$ cat config.mk
export PLATFORM = ihp-sg13g2
export DESIGN_NAME = gpio_in
export DESIGN_NICKNAME = d
export VERILOG_FILES = /design/src/rtl/gpio_pkg.sv /design/src/rtl/gpio_in_filter.sv /design/src/rtl/gpio_in.sv
export SDC_FILE = /design/constraint.sdc
export NUM_CORES = 1
export LEC_CHECK = 0
export BUFFER_PORTS_ARGS = -buffer_cell sg13g2_buf_2
export CORE_MARGIN = 20
export CORE_UTILIZATION = 47
export CTS_CLUSTER_DIAMETER = 150
export DETAILED_ROUTE_END_ITERATION = 6
export GPL_TIMING_DRIVEN = 0
export PLACE_DENSITY = 0.82
export SYNTH_ARGS = -nofsm -noshare
export SYNTH_HDL_FRONTEND = slang
export SYNTH_SLANG_ARGS = --single-unit
$ cat constraint.sdc
create_clock -name clk -period 1.4 [get_ports clk]
set_clock_uncertainty 0.1 [all_clocks]
set_input_delay 0 -clock clk [delete_from_list [all_inputs] [get_ports clk]]
set_output_delay 0 -clock clk [all_outputs]
set_load 0.01 [all_outputs]
$ cat src/rtl/gpio_pkg.sv
// Shared GPIO peripheral constants: block base addresses and gpio_in register offsets.
package gpio_pkg;

   localparam logic [31:0] GPIO_OUT_BASE = 32'h0000_0400;
   localparam logic [31:0] GPIO_IN_BASE  = 32'h0000_0410;

   localparam logic [3:0] GPIO_IN_PIN_OFS  = 4'h0;
   localparam logic [3:0] GPIO_IN_RISE_OFS = 4'h4;
   localparam logic [3:0] GPIO_IN_FALL_OFS = 4'h8;
   localparam logic [3:0] GPIO_IN_IE_OFS   = 4'hC;

   // True when addr falls in the 16-byte register window starting at base.
   function automatic logic in_window(input logic [31:0] addr, input logic [31:0] base);
      return addr[31:4] == base[31:4];
   endfunction

endpackage

$ cat src/rtl/gpio_in_filter.sv
// One-bit pin conditioner: synchroniser chain plus optional debouncer (GPIO_IN_DEBOUNCE_EN).
// stable_nxt_c is the value stable takes on the next edge, used for same-edge edge detection.
module gpio_in_filter #(
   parameter int unsigned SYNC_STAGES     = 2,
   parameter int unsigned DEBOUNCE_CYCLES = 16
) (
   input  logic clk,
   input  logic rst_n,
   input  logic pin,
   output logic stable,
   output logic stable_nxt_c
);

   logic [SYNC_STAGES-1:0] sync_q;
   logic                   sync;

   always_ff @(posedge clk or negedge rst_n) begin
      if (!rst_n) sync_q <= '0;
      else        sync_q <= {sync_q[SYNC_STAGES-2:0], pin};
   end

   assign sync = sync_q[SYNC_STAGES-1];

`ifdef GPIO_IN_DEBOUNCE_EN
   localparam int unsigned CNT_W = $clog2(DEBOUNCE_CYCLES + 1);

   logic [CNT_W-1:0] cnt_q;
   logic [CNT_W-1:0] cnt_c;

   // A new level is accepted only after it has differed from stable for DEBOUNCE_CYCLES cycles.
   always_comb begin
      cnt_c        = '0;
      stable_nxt_c = stable;
      if (sync != stable) begin
         if (cnt_q == CNT_W'(DEBOUNCE_CYCLES - 1)) stable_nxt_c = sync;
         else                                      cnt_c        = cnt_q + CNT_W'(1);
      end
   end

   always_ff @(posedge clk or negedge rst_n) begin
      if (!rst_n) cnt_q <= '0;
      else        cnt_q <= cnt_c;
   end
`else
   logic [31:0] unused_db_len;
   assign unused_db_len = 32'(DEBOUNCE_CYCLES);

   always_comb stable_nxt_c = sync;
`endif

   always_ff @(posedge clk or negedge rst_n) begin
      if (!rst_n) stable <= 1'b0;
      else        stable <= stable_nxt_c;
   end

endmodule

$ cat src/rtl/gpio_in.sv
// Input GPIO: per-pin filter, sticky RISE/FALL W1C flags, IE mask, bus register window and irq.
// Debouncing is enabled by defining GPIO_IN_DEBOUNCE_EN.
module gpio_in
   import gpio_pkg::*;
#(
   parameter logic [31:0] BASE_ADDR       = GPIO_IN_BASE,
   parameter int unsigned WIDTH           = 8,
   parameter int unsigned SYNC_STAGES     = 2,
   parameter int unsigned DEBOUNCE_CYCLES = 16
) (
   input  logic             clk,
   input  logic             rst_n,
   input  logic [WIDTH-1:0] pins,
   input  logic             r_en,
   input  logic [31:0]      r_addr,
   output logic [31:0]      r_data,
   input  logic             w_en,
   input  logic [31:0]      w_addr,
   input  logic [31:0]      w_data,
   output logic             irq
);

   logic [WIDTH-1:0] stable;
   logic [WIDTH-1:0] stable_nxt_c;
   logic [WIDTH-1:0] rise_q;
   logic [WIDTH-1:0] fall_q;
   logic [WIDTH-1:0] ie_q;
   logic [WIDTH-1:0] rise_clr_c;
   logic [WIDTH-1:0] fall_clr_c;
   logic [WIDTH-1:0] rise_set_c;
   logic [WIDTH-1:0] fall_set_c;
   logic             ie_we_c;
   logic             w_hit_c;
   logic [31:0]      rdata_c;
   logic [31:0]      unused_wdata;

   assign unused_wdata = w_data;

   for (genvar i = 0; i < int'(WIDTH); i++) begin : g_bit
`ifdef GPIO_IN_DEBOUNCE_EN
      gpio_in_filter #(
         .SYNC_STAGES     (SYNC_STAGES),
         .DEBOUNCE_CYCLES (DEBOUNCE_CYCLES)
      ) u_filter (
         .clk          (clk),
         .rst_n        (rst_n),
         .pin          (pins[i]),
         .stable       (stable[i]),
         .stable_nxt_c (stable_nxt_c[i])
      );
`else
      gpio_in_filter #(
         .SYNC_STAGES     (SYNC_STAGES),
         .DEBOUNCE_CYCLES (DEBOUNCE_CYCLES)
      ) u_filter (
         .clk          (clk),
         .rst_n        (rst_n),
         .pin          (pins[i]),
         .stable       (stable[i]),
         .stable_nxt_c (stable_nxt_c[i])
      );
`endif
   end

   // Edges are taken from the incoming stable value so flags set on the edge stable changes.
   always_comb begin
      rise_set_c = stable_nxt_c & ~stable;
      fall_set_c = ~stable_nxt_c & stable;
      w_hit_c    = w_en && in_window(w_addr, BASE_ADDR);
      rise_clr_c = '0;
      fall_clr_c = '0;
      ie_we_c    = 1'b0;
      if (w_hit_c) begin
         case (w_addr[3:0])
            GPIO_IN_RISE_OFS: rise_clr_c = w_data[WIDTH-1:0];
            GPIO_IN_FALL_OFS: fall_clr_c = w_data[WIDTH-1:0];
            GPIO_IN_IE_OFS:   ie_we_c    = 1'b1;
            default:          ;
         endcase
      end
   end

   always_comb begin
      rdata_c = '0;
      if (r_en && in_window(r_addr, BASE_ADDR)) begin
         case (r_addr[3:0])
            GPIO_IN_PIN_OFS:  rdata_c = 32'(stable);
            GPIO_IN_RISE_OFS: rdata_c = 32'(rise_q);
            GPIO_IN_FALL_OFS: rdata_c = 32'(fall_q);
            GPIO_IN_IE_OFS:   rdata_c = 32'(ie_q);
            default:          rdata_c = '0;
         endcase
      end
   end

   // Set has priority over a same-cycle W1C.
   always_ff @(posedge clk or negedge rst_n) begin
      if (!rst_n) begin
         rise_q <= '0;
         fall_q <= '0;
         ie_q   <= '0;
         r_data <= '0;
         irq    <= 1'b0;
      end else begin
         rise_q <= (rise_q & ~rise_clr_c) | rise_set_c;
         fall_q <= (fall_q & ~fall_clr_c) | fall_set_c;
         if (ie_we_c) ie_q <= w_data[WIDTH-1:0];
         r_data <= rdata_c;
         irq    <= |((rise_q | fall_q) & ie_q);
      end
   end

endmodule

==> results of run 1 <==
==> worst register-to-register path, delay by kind of cell (launching register included) <==
family | cells | stage delay, ns
buf+inv | 1 | 0.37
compound gates | 1 | 0.04
flops | 1 | 0.21
simple gates | 2 | 0.19
mux | 1 | 0.12
==> registers in the layout, indices dropped and copies added, names as in the netlist <==
register	count
g_bit.u_filter.sync_q	16
fall_q	8
g_bit.u_filter.stable	8
ie_q	8
r_data	8
rise_q	8
irq	1
==> cell families after synthesis <==
| family | after synthesis | share of synthesized area [%] |
|---|---|---|
| and+or+nand+nor | 97 | 20.9 |
| DFF | 57 | 58.6 |
| buffers and inverters | 49 | 7.20 |
| AOI/OAI and AO/OA | 32 | 7.01 |
| muxes | 16 | 6.09 |
| other | 1 | 0.152 |
==> what timing repair did <==
item / 4_1_cts / 5_1_grt
setup endpoints to repair: 0 / 10
gates resized for setup: 0 / 8
hold endpoints to repair: 42 / 0
hold buffers: 63 / 0
setup buffers: 0 / 5
==> routing by layer <==
layer / wire, um / part of all wire, % / track usage, % / up-vias
Metal3: 5770 / 43 / 14.1 / 116
Metal2: 6820 / 51 / 24.5 / 1170
Metal4: 753 / 5.6 / 0.429 / 0
Metal1: - / - / - / 1328
Metal5: 0 / 0 / 0 / -
==> area by class of cell <==
cell class              instances  area, um^2  share of cell area (%)
clock buffers                  17         392                    5.30
multi-input cells             145        1670                    22.6
plain buffers                  32         250                    3.38
flip-flops and latches         57        2790                    37.7
tie cells                      24         174                    2.35
inverters                      17        92.5                    1.25
repair buffers                173        1990                    26.9
clock inverters                 7        38.1                   0.515
==> power groups by stage <==
| stage | clock, mW | sequential [mW] | combinational, mW |
|---|---|---|---|
| floorplan | 0 | 2.17 | 0.0762 |
| global placement | 0 | 2.17 | 0.182 |
| detailed placement | 0 | 2.17 | 0.196 |
| CTS | 1.37 | 2.16 | 0.295 |
| global route | 1.45 | 2.16 | 0.333 |
| finish | 1.35 | 2.16 | 0.312 |
==> cells in the final DEF (no fill, tap or decap), drive strengths merged <==
cell         netlist  routed
a221oi             8       8
nand2             19      19
buf               32     159
nor2               2       2
dlygate4sd2        0       3
dlygate4sd3        0      60
nand4              6       6
inv               17      24
o21ai             24      24
and3               8       8
dfrbpq            57      57
nand2b            16      16
mux2              16      16
nor2b             12      12
tielo              1      24
nor4              29      29
nor3               3       3
or4                1       1
or2                1       1
==> how the worst max path moves through the flow <==
| stage | from | end | slack, ns |
|---|---|---|---|
| 2_1_floorplan | w_addr[9] | ie_q[0] | 0.40 |
| 5_1_grt | w_addr[18] | rise_q[0] | 0.002 |
| 3_3_place_gp | r_addr[5] | r_data[0] | 0.08 |
| 3_5_place_dp | r_addr[21] | r_data[0] | 0.09 |
| 4_1_cts | w_addr[18] | fall_q[7] | 0.02 |
| 6_report | r_addr[1] | r_data[2] | 0.04 |
==> impl_metrics.tcl, run 1 <==
set metrics [dict create \
    status "finished with violations" \
    violated_checks "hold timing, fanout limit" \
    finalNonFillerCells 472 \
    cts-buffers-inserted 17 \
    largest_net_degree_at_the_start_of_global_routing 17 \
    finalHoldWorstSlack_ns -0.0125 \
    synth_top_area_cell "sg13g2_dfrbpq_1" \
    yosysSeqAreaShare_pct 58.6 \
    worstRegToRegCells 5 \
    power_switching_share_pct 16.0 \
    crit_path_max_fanout 8 \
    vias 2614 \
    combinational_power_share_pct 8.2 \
    irDropWorstVdd_mv 4.38 \
    cell_family_with_the_largest_share_of_critical_path_delay "buffers and inverters" \
    timing.critical_path.cells "dlygate4sd3_1, buf_2, nor2_1, and3_1, dlygate4sd3_1, a221oi_1, nor2b_1" \
    fp.dieW_um 141 \
    drt_pass1_iterations 4 \
    synthCells 252 \
    crit_top_cell "sg13g2_dlygate4sd3_1" \
    crit_cells 7 \
    first_global_vias 2688 \
    netlist_top_cells_area "sg13g2_dfrbpq_1 (59%), sg13g2_mux2_1 (6.1%), sg13g2_nor4_1 (5.5%)" \
    min-delay-path-class "input pin to flop" \
    placed_area_um2 5860 \
    clock_sinks 57 \
    synthMostInstantiatedCell "sg13g2_dfrbpq_1" \
    timing.final.ws_setup_ns 0.0381 \
    setup.worst_path.end_class "flop" \
    area_delta_synth_final_pct 55.3 \
    layout_min_cycle_time_ns 1.36 \
    final_report_hold_violation_count 1 \
    yosys.cell_types.count 21 \
    worstReg2RegEnd "r_data[2]" \
    post-route-util_pct 78.0 \
    design_area_um2 7400 \
    nWellTaps 0 \
    power_per_cell_area_nw_per_um2 517 \
    worstSetupPathType "input pin to flop" \
    drive_gt1_share_pct 26.1 \
    antenna_cells_inserted 0 \
    final_net_count 575 \
    clk_latency_ns 0.33 \
    cellInternalPower_mw 3.21 \
    postSynthRegisterBits 57 \
    first_pass_grt_wire_length_mm 19.6 \
    hold_path_startpoint "w_addr[14]" \
    dpl_worst_slack_ns 0.0897 \
    grt.total_usage_pct 9.40 \
    regToRegSetupSlack_ns 0.24 \
    nFillCells 375 \
    timing.critical_path.slowest_cell_delay_ns 0.38 \
    setup_total_negative_slack_ns 0 \
    route.detailed.vias_per_inst 5.54 \
    final-setup-viol-count 0 \
    critical_path.startpoint_type "input pin" \
    rsz0062_at_grt "no" \
    cts.htree.levels 4 \
    synth.avg_cell_area_um2 18.9 \
    power.static_leakage_nw 198 \
    clockRootBuffer "sg13g2_buf_4" \
    coreArea_um2 9480 \
    drt.antenna.violating_nets 0 \
    clock_tree.buffer_depth 2 \
    worst_hold_path.num_cells 6 \
    detail_route.wirelength_mm 13.3 \
    synth_top_area_share_pct 58.6 \
    worst_pin_slew_ns 0.439 \
    synth.cells.most_frequent "sg13g2_dfrbpq_1 (57), sg13g2_buf_1 (28), sg13g2_nor4_1 (24), sg13g2_o21ai_1 (24), sg13g2_nand2_1 (18)" \
    placed_cells 380 \
    cp.buffers_inverters 3 \
    gpl.final_weighted_congestion 0.602 \
    synth-warning-count 1 \
    slew_headroom_pct 82.5 \
    ys.flop_type "sg13g2_dfrbpq_1" \
    mapped_area_um2 4760 \
    drv_cap 0 \
    fmax_mhz 734 \
    finalCritPeriodShare_pct 97.3 \
    cp.arrival_ns 1.47 \
    clock_power_share_pct 35.4 \
    r2r-start "rise_q[2]" \
    antenna_found_initial 0 \
    detailedPlacementHpwl_mm 8.72 \
    slew_viol_final 0 \
    boundaryPins 141 \
    seq_power_share_pct 56.4 \
    post-route-drc-count 0 \
    drv_fanout 1 \
    cp.required_ns 1.50 \
    path_clk_slew_ns 0.03 \
    wl_per_cell_um 28.3 \
    starting_utilization_of_the_core_area_pct 50.3 \
    global_route.overflow_total 0 \
    power_mw 3.82 \
    drtIter0Drc 199 \
    core.rowCount 25 \
    die_height_um 141 \
    clock_tree_from_tritoncts "done" \
    port-buffer-count 90 \
    power.net_switching_uw 613 \
    worst_hold_path.endpoint "rise_q[1]" \
    die_area_um2 19800 \
    crit_path_top_delay_cell "sg13g2_dlygate4sd3_1" \
]
Note: power is estimated with default switching activity, not from simulation.
==> run 2, diff against run 1 <==
- CORE_UTILIZATION: 47 -> 48
- CTS_BUF_LIST: not set -> sg13g2_buf_4
- PLACE_DENSITY: 0.82 -> 0.84
==> run 2 against run 1 <==
  * The run still ends with hold timing, fanout limit unresolved
  * Clock power decreased by 37%
  * Combinational power down 20%
  * Wire length decreased by 13%
  * Sequential share of layout area is 4.8 points higher
  * Setup slack gained 0.043 ns
  * Critical path type unchanged
  * Largest power group unchanged
==> impl_metrics.tcl, run 2 (synthesis results as in run 1) <==
set metrics [dict create \
    status "finished with violations" \
    violated_checks "hold timing, fanout limit" \
    area_delta_synth_final_pct 37.8 \
    r2r-start "rise_q[1]" \
    starting_utilization_of_the_core_area_pct 50.7 \
    cp.required_ns 1.46 \
    detailedPlacementHpwl_mm 8.69 \
    largest_net_degree_at_the_start_of_global_routing 17 \
    core.rowCount 25 \
    coreArea_um2 9390 \
    final-setup-viol-count 0 \
    slew_headroom_pct 75.8 \
    final_net_count 533 \
    antenna_cells_inserted 0 \
    timing.critical_path.from "w_addr[21]" \
    layout_min_cycle_time_ns 1.32 \
    port-buffer-count 90 \
    detail_route.wirelength_mm 11.6 \
    wl_per_cell_um 27.0 \
    fmax_mhz 758 \
    fp.dieW_um 140 \
    clock_sinks 57 \
    global_route.overflow_total 0 \
    die_height_um 140 \
    finalHoldWorstSlack_ns -0.0142 \
    cts-buffers-inserted 17 \
    die_area_um2 19500 \
    final_cell_mix "sg13g2_buf_2 (92), sg13g2_dfrbpq_1 (57), sg13g2_buf_1 (43)" \
    nWellTaps 0 \
    antenna_found_initial 0 \
    worstSetupPathType "input pin to flop" \
    drv_fanout 1 \
    first_global_vias 2591 \
    clockRootBuffer "sg13g2_buf_4" \
    clock_tree_from_tritoncts "done" \
    gpl.final_weighted_congestion 0.602 \
    worstRegToRegCells 4 \
    route.detailed.vias_per_inst 5.44 \
    setup_total_negative_slack_ns 0 \
    drive_gt1_share_pct 27.2 \
    min-delay-path-class "input pin to flop" \
    worst_pin_slew_ns 0.607 \
    post-route-drc-count 0 \
    power.static_leakage_nw 224 \
    worstReg2RegEnd "r_data[1]" \
    setup.worst_path.end_class "flop" \
    critPathCapture "fall_q[4]" \
    drv_cap 0 \
    crit_path_top_delay_cell "sg13g2_dlygate4sd3_1" \
    rsz0062_at_grt "no" \
    grt.total_usage_pct 8.43 \
    cts.htree.levels 4 \
    clock_tree.buffer_depth 2 \
    power_per_cell_area_nw_per_um2 495 \
    slew_viol_final 0 \
    drtIter0Drc 132 \
    post-cts-setup-buffer-count 0 \
    timing.critical_path.cells "dlygate4sd3_1, buf_2, nor4_1, nand2_2, buf_1, buf_1, nor4_1, o21ai_1" \
    regToRegSetupSlack_ns 0.60 \
    boundaryPins 141 \
    drt.antenna.violating_nets 0 \
    timing.final.ws_setup_ns 0.0814 \
    regMostFlops "g_bit.u_filter.sync_q" \
    dpl_worst_slack_ns 0.0706 \
    path_clk_slew_ns 0.04 \
    clk_latency_ns 0.28 \
    leading_cell_type_in_the_layout_fill_and_taps_excluded "sg13g2_buf_2" \
    max_reg_flops 16 \
    final_report_hold_violation_count 2 \
    finalCritPeriodShare_pct 94.2 \
    crit_path_max_fanout 8 \
    drt_pass1_iterations 4 \
    cp.arrival_ns 1.38 \
    vias 2341 \
    critical_path.startpoint_type "input pin" \
    first_pass_grt_wire_length_mm 17.7 \
    timing.critical_path.slowest_cell_delay_ns 0.36 \
    irDropWorstVdd_mv 5.17 \
]
## run 2: worst max-delay path: cells and delay by family
kind / cells / cell delay [ns]
buffers and inverters: 4 / 0.73
AND/OR/NAND/NOR: 3 / 0.54
AO/OA/AOI/OAI: 1 / 0.09
## run 2: metrics by stage
step / total power [mW] / instance area (um^2) / utilization (%) / std cells
floorplan: 2.25 / 4930 / - / 275
global route: 3.36 / 6570 / 69.9 / 430
finish: 3.25 / 6570 / 69.9 / 430
CTS: 3.26 / 6580 / 70.1 / 431
detailed placement: 2.37 / 5860 / 62.4 / 380
global placement: 2.36 / 5750 / 61.2 / 365
## run 2: area by class of cell
cell class | count | area (um^2)
sequential | 57 | 2790
clock inverter | 7 | 38.1
buffer | 32 | 250
clock buffer | 17 | 247
tie | 24 | 174
fill | 432 | 2820
inverter | 17 | 92.5
multi-input combinational | 145 | 1620
timing repair buffer | 131 | 1350
## run 2: worst min path at each step
stage,startpoint,end,slack (ns),depth (start not counted)
finish,w_addr[20],rise_q[1],-0.01,5
floorplan,pins[0],g_bit[0].u_filter.sync_q[0],-0.07,0
CTS,r_addr[8],r_data[7],0.006,5
detailed placement,pins[5],g_bit[5].u_filter.sync_q[0],-0.009,1
global placement,pins[1],g_bit[1].u_filter.sync_q[0],-0.009,1
global route,r_addr[6],r_data[6],0.004,5
## run 2: per-layer routing
metal	global-route usage, %	routed length, um
Metal2	21.1	6110
Metal5	0	0
Metal4	0.408	392
Metal3	13.2	5100
## run 2: power breakdown
part           internal [mW]  total (mW)  switching [mW]
Combinational          0.141       0.249           0.108
Sequential              2.14        2.15          0.0108
Clock                  0.455       0.846           0.391
## run 2: what timing repair did
| action | 4_1_cts | 5_1_grt |
|---|---|---|
| endpoints found under the hold margin | 41 | 0 |
| resized for setup | 0 | 0 |
| setup endpoints to repair | 0 | 6 |
| hold buffers | 27 | 0 |
==> run 3, diff against run 2 <==
- CAP_MARGIN: not set -> 0
- SYNTH_HIERARCHICAL: not set -> 1
==> run 3 against run 2 <==
  * The flow finishes with violations (fanout limit)
  * Register-to-register slack worse by 0.02 ns
  * Sequential share of layout area is 0.41 points lower
  * Wire length is 8.0% higher
  * Design area is 0.97% higher
  * Critical path depth is 2 lower
  * Largest power group unchanged
==> impl_metrics.tcl, run 3 <==
set metrics [dict create \
    coreArea_um2 9300 \
    cts-buffers-inserted 17 \
    cp.required_ns 1.44 \
    layout_min_cycle_time_ns 1.38 \
    drtIter0Drc 168 \
    yosysSeqAreaShare_pct 59.4 \
    detailedPlacementHpwl_mm 8.96 \
    status "finished with violations" \
    setup.worst_path.end_class "flop" \
    area_delta_synth_final_pct 40.9 \
    use_metal2_pct 20.5 \
    setup_total_negative_slack_ns 0 \
    mapped_area_um2 4700 \
    cts.htree.levels 4 \
    clock_sinks 57 \
    global_route_metal3_usage_pct 15.2 \
    global_route.overflow_total 0 \
    port-buffer-count 90 \
    synth.cells.most_frequent "sg13g2_dfrbpq_1 (57), sg13g2_buf_1 (28), sg13g2_nor4_1 (28), sg13g2_o21ai_1 (24), sg13g2_nand2_1 (19)" \
    rsz0062_at_grt "no" \
    antenna_found_initial 0 \
    synthCells 251 \
    min-delay-path-class "input pin to flop" \
    die_area_um2 19300 \
    clockRootBuffer "sg13g2_buf_4" \
    first_global_vias 2558 \
    regMostFlops "g_bit.u_filter/sync_q" \
    synth.avg_cell_area_um2 18.7 \
    irDropWorstVdd_mv 3.55 \
    violated_checks "fanout limit" \
    finalNonFillerCells 436 \
    synth_top_area_cell "sg13g2_dfrbpq_1" \
    postSynthRegisterBits 57 \
    route.detailed.vias_per_inst 5.78 \
    fmax_mhz 724 \
    finalCritPeriodShare_pct 98.6 \
    first_pass_grt_wire_length_mm 18.3 \
    clock_tree.buffer_depth 2 \
    largest_net_degree_at_the_start_of_global_routing 17 \
    fp.dieW_um 139 \
    final_report_hold_violation_count 0 \
    worstSetupPathType "input pin to flop" \
    path_clk_slew_ns 0.04 \
    post_cts_resize_count 0 \
    final_cell_mix "sg13g2_buf_2 (93), sg13g2_dfrbpq_1 (57), sg13g2_buf_1 (42)" \
    cp.arrival_ns 1.42 \
    worst_pin_slew_ns 0.905 \
    ys.flop_type "sg13g2_dfrbpq_1" \
    synth_top_area_share_pct 59.4 \
    drv_fanout 1 \
    antenna_cells_inserted 0 \
    drt_pass1_iterations 4 \
    clk_latency_ns 0.28 \
    leading_cell_type_in_the_layout_fill_and_taps_excluded "sg13g2_buf_2" \
    post-route-drc-count 0 \
    metal4_demand_to_capacity_share_in_global_routing_pct 0.144 \
    die_height_um 139 \
    yosys.cell_types.count 18 \
    gpl.final_weighted_congestion 0.636 \
    synth-warning-count 11 \
    final-setup-viol-count 0 \
    post-route-util_pct 71.3 \
    power.static_leakage_nw 212 \
    netlist_top_cells_area "sg13g2_dfrbpq_1 (59%), sg13g2_nor4_1 (6.5%), sg13g2_mux2_1 (6.2%)" \
    starting_utilization_of_the_core_area_pct 50.6 \
    nWellTaps 0 \
    wl_per_cell_um 28.7 \
    placed_cells 378 \
    final_net_count 539 \
    detail_route.wirelength_mm 12.5 \
    drv_cap 0 \
    boundaryPins 141 \
    power_per_cell_area_nw_per_um2 492 \
    clock_tree_from_tritoncts "done" \
    vias 2521 \
    slew_headroom_pct 63.9 \
    crit_path_max_fanout 8 \
    drive_gt1_share_pct 25.7 \
    max_reg_flops 16 \
    grt.total_usage_pct 8.79 \
    slew_viol_final 0 \
    critical_path.startpoint_type "input pin" \
    core.rowCount 25 \
    drt.antenna.violating_nets 0 \
    busiest_layer "Metal2" \
    synthMostInstantiatedCell "sg13g2_dfrbpq_1" \
]
[run 3: cell types whose count changed in the layout (fill, tap and decap cells not counted), sizes merged]
cell,previous run,this run
buf,154,152
dlygate4sd3,26,34
nor4,29,30
or4,1,0
[run 3: timing repair]
action | 4_1_cts | 5_1_grt
hold endpoints to repair | 42 | 3
hold buffers | 27 | 7
setup buffers | 0 | 0
[run 3: cell type report]
cell class	count	area, um^2
clock buffers	17	247
repair buffers	138	1470
tie cells	24	174
multi-input cells	145	1580
fillers	442	2670
plain buffers	31	230
clock inverters	7	38.1
flip-flops and latches	57	2790
inverters	17	92.5
[run 3: cell families after synthesis]
group	count (synthesis)	share of synthesized area, %
AO/OA/AOI/OAI	32	7.10
buffers and inverters	48	6.86
flip-flops	57	59.4
multiplexers	16	6.17
other	1	0.154
AND/OR/NAND/NOR	97	20.4
[run 3: through the flow]
| step | cell area (um^2) | power, mW | worst slack [ns] | hold WS (ns) |
|---|---|---|---|---|
| CTS | 6520 | 3.25 | 0.102 | 0.000814 |
| detailed placement | 5790 | 2.37 | -0.186 | -0.00899 |
| floorplan | 4870 | 2.25 | 0.221 | -0.0678 |
| global placement | 5690 | 2.35 | -0.0973 | -0.00915 |
| global route | 6630 | 3.37 | 0.00120 | 0.000629 |
| finish | 6630 | 3.26 | 0.0189 | 0.0165 |
[run 3: path summary, 6_finish.rpt]
kind	from	end	slack (ns)	cells after the start
max in group asynchronous	rst_n	r_data[2]	0.25	5
setup / recovery	r_addr[3]	r_data[3]	0.02	6
hold / removal	r_addr[27]	r_data[5]	0.02	5
hold reg to reg	g_bit[4].u_filter/sync_q[0]	g_bit[4].u_filter/sync_q[1]	0.09	0
setup reg to reg	ie_q[6]	r_data[6]	0.58	4
min in group asynchronous	rst_n	rise_q[6]	0.34	3
[run 3: per-layer routing]
layer | up-vias | wire (um)
Metal1 | 1263 | -
Metal2 | 1134 | 5810
Metal3 | 118 | 6080
Metal4 | 6 | 589
Metal5 | - | 42
[run 3: critical path: stages]
cell and delay (ns):
sg13g2_buf_2 0.08, sg13g2_buf_1 0.23, sg13g2_inv_1 0.07, sg13g2_nor4_1 0.72, sg13g2_a221oi_1 0.22, sg13g2_nor2b_1 0.10
[run 3: report_power, final]
group / internal, mW / switching (mW)
clock: 0.455 / 0.387
sequential: 2.14 / 0.0117
combinational: 0.153 / 0.113
